**config.mk**
```make
export PLATFORM = asap7
export DESIGN_NAME = ballot_collector
export DESIGN_NICKNAME = d
export VERILOG_FILES = /design/src/rtl/ballot_collector.sv
export SDC_FILE = /design/constraint.sdc
export NUM_CORES = 1
export LEC_CHECK = 0
export CELL_PAD_IN_SITES_DETAIL_PLACEMENT = 0
export CELL_PAD_IN_SITES_GLOBAL_PLACEMENT = 1
export CORE_MARGIN = 0.5
export CORE_UTILIZATION = 45
export CORNER = BC
export CTS_BUF_LIST = BUFx16f_ASAP7_75t_R
export CTS_CLUSTER_SIZE = 12
export DETAILED_ROUTE_END_ITERATION = 7
export DONT_BUFFER_PORTS = 1
export GPL_TIMING_DRIVEN = 0
export PLACE_DENSITY_LB_ADDON = 0.2
export SYNTH_ARGS = -nofsm -noshare
export SYNTH_HDL_FRONTEND = slang
export SYNTH_SLANG_ARGS = --single-unit
```
**constraint.sdc**
```tcl
# times in ps, capacitances in fF
create_clock -name clk -period 210 [get_ports clk]
set_clock_uncertainty 20 [all_clocks]
set_input_delay 52.5 -clock clk [delete_from_list [all_inputs] [get_ports clk]]
set_output_delay 52.5 -clock clk [all_outputs]
set_load 5 [all_outputs]
```
**src/rtl/ballot_collector.sv**
```systemverilog
// ballot_collector: opens a four-voter session, collects yes/no pulses, closes on full vote or TIMEOUT.
// Define BALLOT_COLLECTOR_REVOTE_EN to let voters overwrite their vote and close only by timeout.
module ballot_collector #(
  parameter int TIMEOUT = 1000
) (
  input  logic       clk,
  input  logic       rst_n,
  input  logic       start,
  input  logic [3:0] vote_yes,
  input  logic [3:0] vote_no,
  input  logic       ack,
  output logic [3:0] ballot,
  output logic       ballot_valid,
  output logic [3:0] voted,
  output logic       busy,
  output logic       timed_out
);
  typedef enum logic [1:0] {IDLE, OPEN, CLOSED} state_t;
  state_t state;
  logic [15:0] timer;
  logic [3:0] rec;
  logic [3:0] next_ballot;
  logic close_early;
  always_comb begin
`ifdef BALLOT_COLLECTOR_REVOTE_EN
    rec = vote_yes ^ vote_no;
    close_early = 1'b0;
`else
    rec = (vote_yes ^ vote_no) & ~voted;
    close_early = &voted;
`endif
    next_ballot = (ballot & ~rec) | (vote_yes & rec);
  end
  // timer counts sampled OPEN cycles; reaching TIMEOUT means the last sampling edge has passed
  always_ff @(posedge clk or negedge rst_n) begin
    if (!rst_n) begin
      state <= IDLE;
      ballot <= '0;
      voted <= '0;
      ballot_valid <= 1'b0;
      busy <= 1'b0;
      timed_out <= 1'b0;
      timer <= '0;
    end else begin
      case (state)
        IDLE: if (start) begin
          state <= OPEN;
          busy <= 1'b1;
          ballot <= '0;
          voted <= '0;
          timed_out <= 1'b0;
          timer <= '0;
        end
        OPEN: if (close_early || timer == 16'(TIMEOUT)) begin
          state <= CLOSED;
          busy <= 1'b0;
          ballot_valid <= 1'b1;
          timed_out <= ~&voted;
        end else begin
          ballot <= next_ballot;
          voted <= voted | rec;
          timer <= timer + 16'd1;
        end
        CLOSED: if (ack) begin
          state <= IDLE;
          ballot_valid <= 1'b0;
        end
        default: state <= IDLE;
      endcase
    end
  end
endmodule

```
==> run summary, run 1 <==
Count of cell types in the netlist = 34
Fin worst setup slack = -19.8 ps
WP data required = 206 ps
Minimum clock period = 230 ps
Drt initial violations = 42
Power, Total = 1440 uW
Final Hold Vio Count = 0
Worst-path clk slew = 8 ps
Chip Height = 8.65 microns
Leakage = 0.0204 uW
Max-Cap Viols = 0
F_max = 4.35 GHz
Tightest Hold Check Type = in2reg
Slew Limit Fails = 0
Power Density = 41,600 nW/um^2
Failing checks = setup timing
CP arrival = 225 ps
Kind of start point of the critical path = flop
CTS tree = done
Nets@finish = 273
Antenna viol nets, final = 0
Global-route wire length before repair = 951 microns
CTS sink cnt = 29
Remaining Overflow, GRT = 0
Clock tree root buffer cell = BUFx16f
Crit Reg-Reg Endpoint = timer[15]
Die X = 8.65 microns
DIE AREA = 74.8 sq um
TNS Setup = -216 ps
CP Capture Type = flop
Flip-flop and latch count after synthesis = 29
Vias = 2,103
Detailed-placement wirelength estimate = 372 microns
Post-Synthesis Cells = 193
Largest net degree at the start of global routing = 30
Wire length per cell = 1.86 microns
Ant. Diodes = 0
Top_reg_cell synth = DFFASRHQNx1
Clock Path Buffers = 2
IO Count = 23
Reg2Reg Depth = 5
Commonest non-fill, non-tap cell in the layout = INVx1
Vias per cell = 6.61
WL final = 590 microns
Worst-Margin Slew = 105 ps
RePlAce Congestion = 0.556
Worst Hold Depth = 2
RSZ-0062 raised after global routing = true
Outcome = complete, but fails checks
Crit-path max FO = 5
Worst hold start = ack
Place WS = -40.8 ps
Yosys warns = 1
Drt pass-1 iters = 2
All-Layer GR Usage = 0.101
Reg-to-Reg Start = timer[3]
Vias in the first global route = 2,009
Area growth, synth to finish = 31.3%
Async S/R FF share, synth = 1.00
Critical path type = reg2reg
Most frequent cells in the layout = INVx1, BUFx3, DFFASRHQNx1, TIEHIx1, OA21x2
R2R setup slack = -20 ps
Site row count = 28
Tcrit/Tclk final = 1.09
Seq/Total Area, Yosys = 0.417
Skew-Pair Late Insertion Delay = 31 ps
Largest vdd supply drop = 0.0113 V
Setup violations, final = 22
Port Buffers = 0
Syn avg cell area = 0.137 sq um
Crit. Startpoint = timer[3]
Hold Path End = state[1]
Core Box Area = 57.2 sq um
Starting Density = 0.461
Share of layout cells above drive strength 1 = 0.374
Cell area after synthesis = 26.3 sq um
Worst slew margin = 0.671
CTS buffer count = 5
CTS H-tree lvls = 2
Post-route DRC = 0
[worst max path at each step]
| stage | to | slack [ps] |
|---|---|---|
| 6_report | timer[15] | -20 |
| 5_1_grt | timer[15] | -22 |
| 4_1_cts | timer[15] | -21 |
| 3_5_place_dp | timer[15] | -41 |
| 3_3_place_gp | timer[15] | -40 |
| 2_1_floorplan | timer[15] | -29 |
[cells by family after synthesis]
family                    share of synthesized area
xor gates and xnor gates                     0.0243
other                                       0.00166
DFF                                           0.417
buffers and inverters                        0.0891
and+or+nand+nor                               0.187
AOI/OAI and AO/OA                             0.281
[stage by stage]
| step | area, sq um | hold WS [ps] | std cells | util |
|---|---|---|---|---|
| floorplan | 27.7 | 15.6 | 221 | - |
| global placement | 29.3 | 16.3 | 277 | 0.513 |
| detailed placement | 29.3 | 16.2 | 277 | 0.513 |
| CTS | 33.8 | 5.06 | 310 | 0.591 |
| global route | 34.6 | 4.61 | 318 | 0.605 |
| finish | 34.6 | 5.40 | 318 | 0.605 |
[report_power, final]
group | switching [uW] | internal, uW | leakage (uW)
Clock | 99.8 | 221 | 0.00173
Combinational | 435 | 364 | 0.0155
Sequential | 44.9 | 273 | 0.00317
Total | 580 | 859 | 0.0204
[cells in the mapped netlist, types with 5 or more instances]
cell type | number | area share
INVx1 | 38 | 0.063
DFFASRHQNx1 | 29 | 0.42
OA21x2 | 19 | 0.074
AO21x1 | 11 | 0.037
OAI21x1 | 10 | 0.044
NAND2x1 | 9 | 0.030
AO32x1 | 7 | 0.031
AND2x2 | 5 | 0.017
BUFx2 | 5 | 0.014
OR3x1 | 5 | 0.017
OR5x1 | 5 | 0.022
[layer usage]
| layer | wire (microns) | vias to the layer above | track usage | share of wire |
|---|---|---|---|---|
| M7 | 0 | - | 0 | 0 |
| M6 | 0 | 0 | 0 | 0 |
| M5 | 12 | 0 | 0.0280 | 0.020 |
| M4 | 51 | 19 | 0.0382 | 0.086 |
| M3 | 305 | 111 | 0.204 | 0.52 |
| M2 | 221 | 1185 | 0.220 | 0.37 |
| M1 | - | 788 | - | - |
[cell type report]
type                    count  area [sq um]
clock inverters             3         0.175
flip-flops and latches     29          11.0
plain buffers               6         0.598
tie cells                  29          1.27
inverters                  38          1.72
well taps                  56          1.63
multi-input cells         117          13.2
repair buffers             35          3.40
fillers                   326          22.6
clock buffers               5          1.60
[flip-flops by register name, summed over array words and instances, names as in the netlist]
register      flops
ballot            4
ballot_valid      1
busy              1
state             2
timed_out         1
timer            16
voted             4
[worst max-delay path, cell delays in order (launching register included)]
cell	delay [ps]
DFFASRHQNx1	48
OR5x1	38
OR4x2	33
OR4x2	39
OR3x1	24
AOI22x1	11
[timing repair]
| item | CTS | global route |
|---|---|---|
| gates cloned | 2 | 0 |
| hold endpoints to repair | 29 | 0 |
| setup endpoints to repair | 26 | 25 |
| pin swaps | 16 | 8 |
| resized for setup | 10 | 5 |
| setup buffers | 23 | 9 |
| hold buffers | 1 | 0 |
Power figures use the tool's default switching activity.
==> run 2: changes to the inputs <==
==> constraint.sdc (replaced) <==
# times in ps, capacitances in fF
create_clock -name clk -period 210 [get_ports clk]
set_clock_uncertainty 20 [all_clocks]
set_input_delay 42 -clock clk [delete_from_list [all_inputs] [get_ports clk]]
set_output_delay 42 -clock clk [all_outputs]
set_load 5 [all_outputs]
==> run summary, run 2 (same netlist as run 1, synthesis figures left out) <==
Outcome = complete, but fails checks
Failing checks = setup timing
All-Layer GR Usage = 0.101
Global-route wire length before repair = 953 microns
Critical path type = reg2reg
Post-route DRC = 0
Wire length per cell = 1.85 microns
Dpl cells = 277
Worst-path clk slew = 8 ps
Power Density = 41,500 nW/um^2
Port Buffers = 0
Tcrit/Tclk final = 1.09
Minimum clock period = 229 ps
R2R setup slack = -19 ps
Site row count = 28
Drt pass-1 iters = 3
Most frequent cells in the layout = INVx1, BUFx3, DFFASRHQNx1, TIEHIx1, OA21x2
Antenna viol nets, final = 0
Setup violations, final = 22
Reg2Reg Depth = 5
CTS sink cnt = 29
Worst-Margin Slew = 103 ps
Ant. Diodes = 0
Kind of start point of the critical path = flop
Crit-path max FO = 5
Share of layout cells above drive strength 1 = 0.376
F_max = 4.36 GHz
Leakage = 0.0204 uW
DIE AREA = 74.8 sq um
Clock tree root buffer cell = BUFx16f
Detailed-placement wirelength estimate = 372 microns
CTS buffer count = 5
Max-Cap Viols = 0
Tightest Hold Check Type = in2async
Die X = 8.65 microns
Final Hold Vio Count = 0
CTS tree = done
RePlAce Congestion = 0.556
CP Capture Type = flop
Reg-to-Reg Start = timer[3]
Crit Reg-Reg Endpoint = timer[15]
Nets@finish = 274
Starting Density = 0.461
Vias in the first global route = 2,010
CP arrival = 225 ps
Biggest register = timer
RSZ-0062 raised after global routing = true
Fin worst setup slack = -19.3 ps
Core Box Area = 57.2 sq um
Commonest non-fill, non-tap cell in the layout = INVx1
Hold slack = 4.92 ps
IO Count = 23
Remaining Overflow, GRT = 0
Chip Height = 8.65 microns
Placement Cell Area = 29.3 sq um
Area growth, synth to finish = 31.6%
Vias per cell = 6.58
Clock Path Buffers = 2
WL final = 590 microns
Slew Limit Fails = 0
Final core utilization = 0.607
Largest vdd supply drop = 0.0113 V
Largest net degree at the start of global routing = 30
Power, Total = 1440 uW
Layout Cells excl Fill = 319
Worst slew margin = 0.678
Top flop regs = timer (16), ballot (4), voted (4)
Final instance area = 34.7 sq um
Drt initial violations = 34
CTS H-tree lvls = 2
Vias = 2,099
Skew-Pair Late Insertion Delay = 31 ps
WP data required = 205 ps
Number of flip-flops in the largest register = 16
[run 2: changes by cell type in the layout (fill, tap and decap cells not counted), sizes merged]
cell / previous run / this run
BUF: 46 / 47
[run 2: per-stage QoR]
stage / setup slack (ps) / TNS [ps]
2_1_floorplan: -29.5 / -314
6_report: -19.3 / -222
5_1_grt: -22.0 / -289
3_5_place_dp: -40.8 / -626
4_1_cts: -21.4 / -201
3_3_place_gp: -39.8 / -606
[run 2: metal layers]
layer	vias to the layer above	global-route usage	routed length [microns]
M3	121	0.204	304
M1	790	-	-
M6	0	0	0
M7	-	0	0
M5	0	0.0280	12
M4	16	0.0377	55
M2	1172	0.221	218
[run 2: worst max path at each step]
stage,slack (ps),to,startpoint,cells after the start
2_1_floorplan,-29,timer[15],timer[2],5
3_3_place_gp,-40,timer[15],timer[1],5
3_5_place_dp,-41,timer[15],timer[1],5
4_1_cts,-21,timer[15],timer[0],6
5_1_grt,-22,timer[15],timer[3],5
6_report,-19,timer[15],timer[3],5
[run 2: cell type report]
| type | instances | area, sq um |
|---|---|---|
| Buffer | 6 | 0.598 |
| Clock buffer | 5 | 1.60 |
| Clock inverter | 3 | 0.175 |
| Fill cell | 324 | 22.5 |
| Inverter | 38 | 1.72 |
| Multi-Input combinational cell | 117 | 13.2 |
| Sequential cell | 29 | 11.0 |
| Tap cell | 56 | 1.63 |
| Tie cell | 29 | 1.27 |
| Timing Repair Buffer | 36 | 3.47 |
[run 2: timing repair]
item	4_1_cts	5_1_grt
setup endpoints to repair	26	25
pin swaps	16	8
setup buffers	23	9
gates resized for setup	10	5
hold endpoints to repair	30	0
hold buffers	2	0
cloned	2	0
[run 2: report_power, final]
part | internal (uW) | switching, uW | leakage [uW] | total (uW)
Combinational | 365 | 435 | 0.0155 | 799
Clock | 221 | 99.7 | 0.00173 | 321
Sequential | 273 | 44.7 | 0.00317 | 318
[run 2: worst max-delay path, cell delays in order, from the launching register on]
cell	delay [ps]
DFFASRHQNx1	48
OR5x1	38
OR4x2	33
OR4x2	39
OR3x1	24
AOI22x1	11
==> run 3: changes to the inputs <==
Settings changed: SETUP_SLACK_MARGIN set to 30.0.
==> run summary, run 3 (same netlist as run 1, synthesis figures left out) <==
Commonest non-fill, non-tap cell in the layout = BUFx3
Crit-path max FO = 5
Top flop regs = timer (16), ballot (4), voted (4)
R2R setup slack = -19 ps
WL final = 632 microns
Worst slew margin = 0.708
Remaining Overflow, GRT = 0
Share of layout cells above drive strength 1 = 0.419
Kind of start point of the critical path = flop
Chip Height = 8.65 microns
Vias in the first global route = 2,037
CTS H-tree lvls = 2
All-Layer GR Usage = 0.104
WL M2 = 236 microns
CTS tree = done
Clock tree root buffer cell = BUFx16f
Vias per cell = 6.87
Worst-Margin Slew = 93.3 ps
Number of fill cells = 275
Most frequent CP cell = OR4x2
Fin worst setup slack = -18.6 ps
Antenna viol nets, final = 0
Site row count = 28
WL M4 = 56 microns
Leakage = 0.0217 uW
Crit. Startpoint = timer[6]
CTS buffer count = 5
Port Buffers = 0
Die X = 8.65 microns
F_max = 4.37 GHz
TNS Setup = -238 ps
Most frequent cells in the layout = BUFx3, INVx1, DFFASRHQNx1, TIEHIx1, OA21x2
Worst path cell trace = OR4x1 -> BUFx3 -> OR4x2 -> OR4x2 -> OR3x1 -> AOI22x1
Reg area = 11.0 sq um
M3 wire len = 322 microns
Max-Cap Viols = 0
Clock Path Buffers = 2
Worst path max stage delay = 45 ps
WP data required = 207 ps
Core Box Area = 57.2 sq um
Number of flip-flops in the largest register = 16
Largest net degree at the start of global routing = 30
Global-route wire length before repair = 974 microns
Power, Total = 1520 uW
Minimum clock period = 229 ps
Setup violations, final = 25
Tightest Hold Check Type = in2async
Detailed-placement wirelength estimate = 379 microns
Failing checks = setup timing
Wire length per cell = 1.93 microns
Critical path type = reg2reg
CP arrival = 225 ps
Tcrit/Tclk final = 1.09
CTS sink cnt = 29
Post-route DRC = 0
Power Density = 42,200 nW/um^2
Reg2Reg Depth = 6
Area growth, synth to finish = 36.5%
RSZ-0062 raised after global routing = true
Reg-to-Reg Start = timer[6]
Multi-input logic area = 13.5 sq um
Nets@finish = 283
Outcome = complete, but fails checks
RePlAce Congestion = 0.541
Final Hold Vio Count = 0
Biggest register = timer
Drt pass-1 iters = 3
CP Capture Type = flop
Slew Limit Fails = 0
Starting Density = 0.461
DIE AREA = 74.8 sq um
Slowest library cell on the worst path = DFFASRHQNx1
Drt initial violations = 43
Worst-path clk slew = 8 ps
Largest vdd supply drop = 0.00970 V
Vias = 2,252
Skew-Pair Late Insertion Delay = 32 ps
Ant. Diodes = 0
IO Count = 23
Crit Reg-Reg Endpoint = timer[15]
-- run 3: changes by cell type in the layout (fill, tap and decap cells not counted), sizes merged --
| cell | previous run | this run |
|---|---|---|
| BUF | 47 | 56 |
-- run 3: metrics by stage --
stage | cells | hold WS, ps | utilization | setup WS [ps] | instance area (sq um)
3_3_place_gp | 277 | 5.58 | 0.515 | -40.8 | 29.4
2_1_floorplan | 221 | 5.10 | - | -29.5 | 27.8
6_report | 328 | 6.10 | 0.629 | -18.6 | 36.0
3_5_place_dp | 277 | 5.59 | 0.515 | -41.7 | 29.4
5_1_grt | 328 | 5.79 | 0.629 | -21.3 | 36.0
4_1_cts | 319 | 6.38 | 0.608 | -21.4 | 34.7
-- run 3: layout make-up --
class / count / share of cell area
Tie cell: 29 / 0.0353
Multi-Input combinational cell: 117 / 0.376
Clock buffer: 5 / 0.0446
Buffer: 8 / 0.0231
Tap cell: 56 / 0.0454
Sequential cell: 29 / 0.306
Clock inverter: 3 / 0.00446
Timing Repair Buffer: 43 / 0.117
Inverter: 38 / 0.0490
-- run 3: metal layers --
| layer | share of wire | GRT usage | up-vias |
|---|---|---|---|
| M1 | - | - | 808 |
| M4 | 0.089 | 0.0289 | 31 |
| M5 | 0.025 | 0.0211 | 0 |
| M6 | 0 | 0 | 0 |
| M2 | 0.37 | 0.243 | 1256 |
| M7 | 0 | 0 | - |
| M3 | 0.51 | 0.211 | 157 |
-- run 3: how the worst max path moves through the flow --
stage | end | cells past startpoint | slack, ps
floorplan | timer[15] | 5 | -29
global placement | timer[15] | 5 | -41
detailed placement | timer[15] | 5 | -42
CTS | timer[15] | 6 | -21
global route | timer[15] | 6 | -21
finish | timer[15] | 6 | -19
-- run 3: report_power, final --
| group | internal (uW) | leakage (uW) | switching (uW) | total, uW |
|---|---|---|---|---|
| sequential | 273 | 0.00317 | 42.4 | 316 |
| clock | 220 | 0.00171 | 99.2 | 319 |
| combinational | 418 | 0.0169 | 464 | 883 |
-- run 3: worst max-delay path, delay by kind of cell, from the launching register on --
family	cells	cell delay [ps]
flops	1	45
buf+inv	1	16
simple gates	4	121
compound gates	1	11
-- run 3: timing repair --
action,CTS,global route
setup endpoints to repair,29,29
setup buffers,30,9
gates resized for setup,15,12
hold buffers,2,0
endpoints found under the hold margin,30,0
gates cloned,2,0
pin swaps,20,15
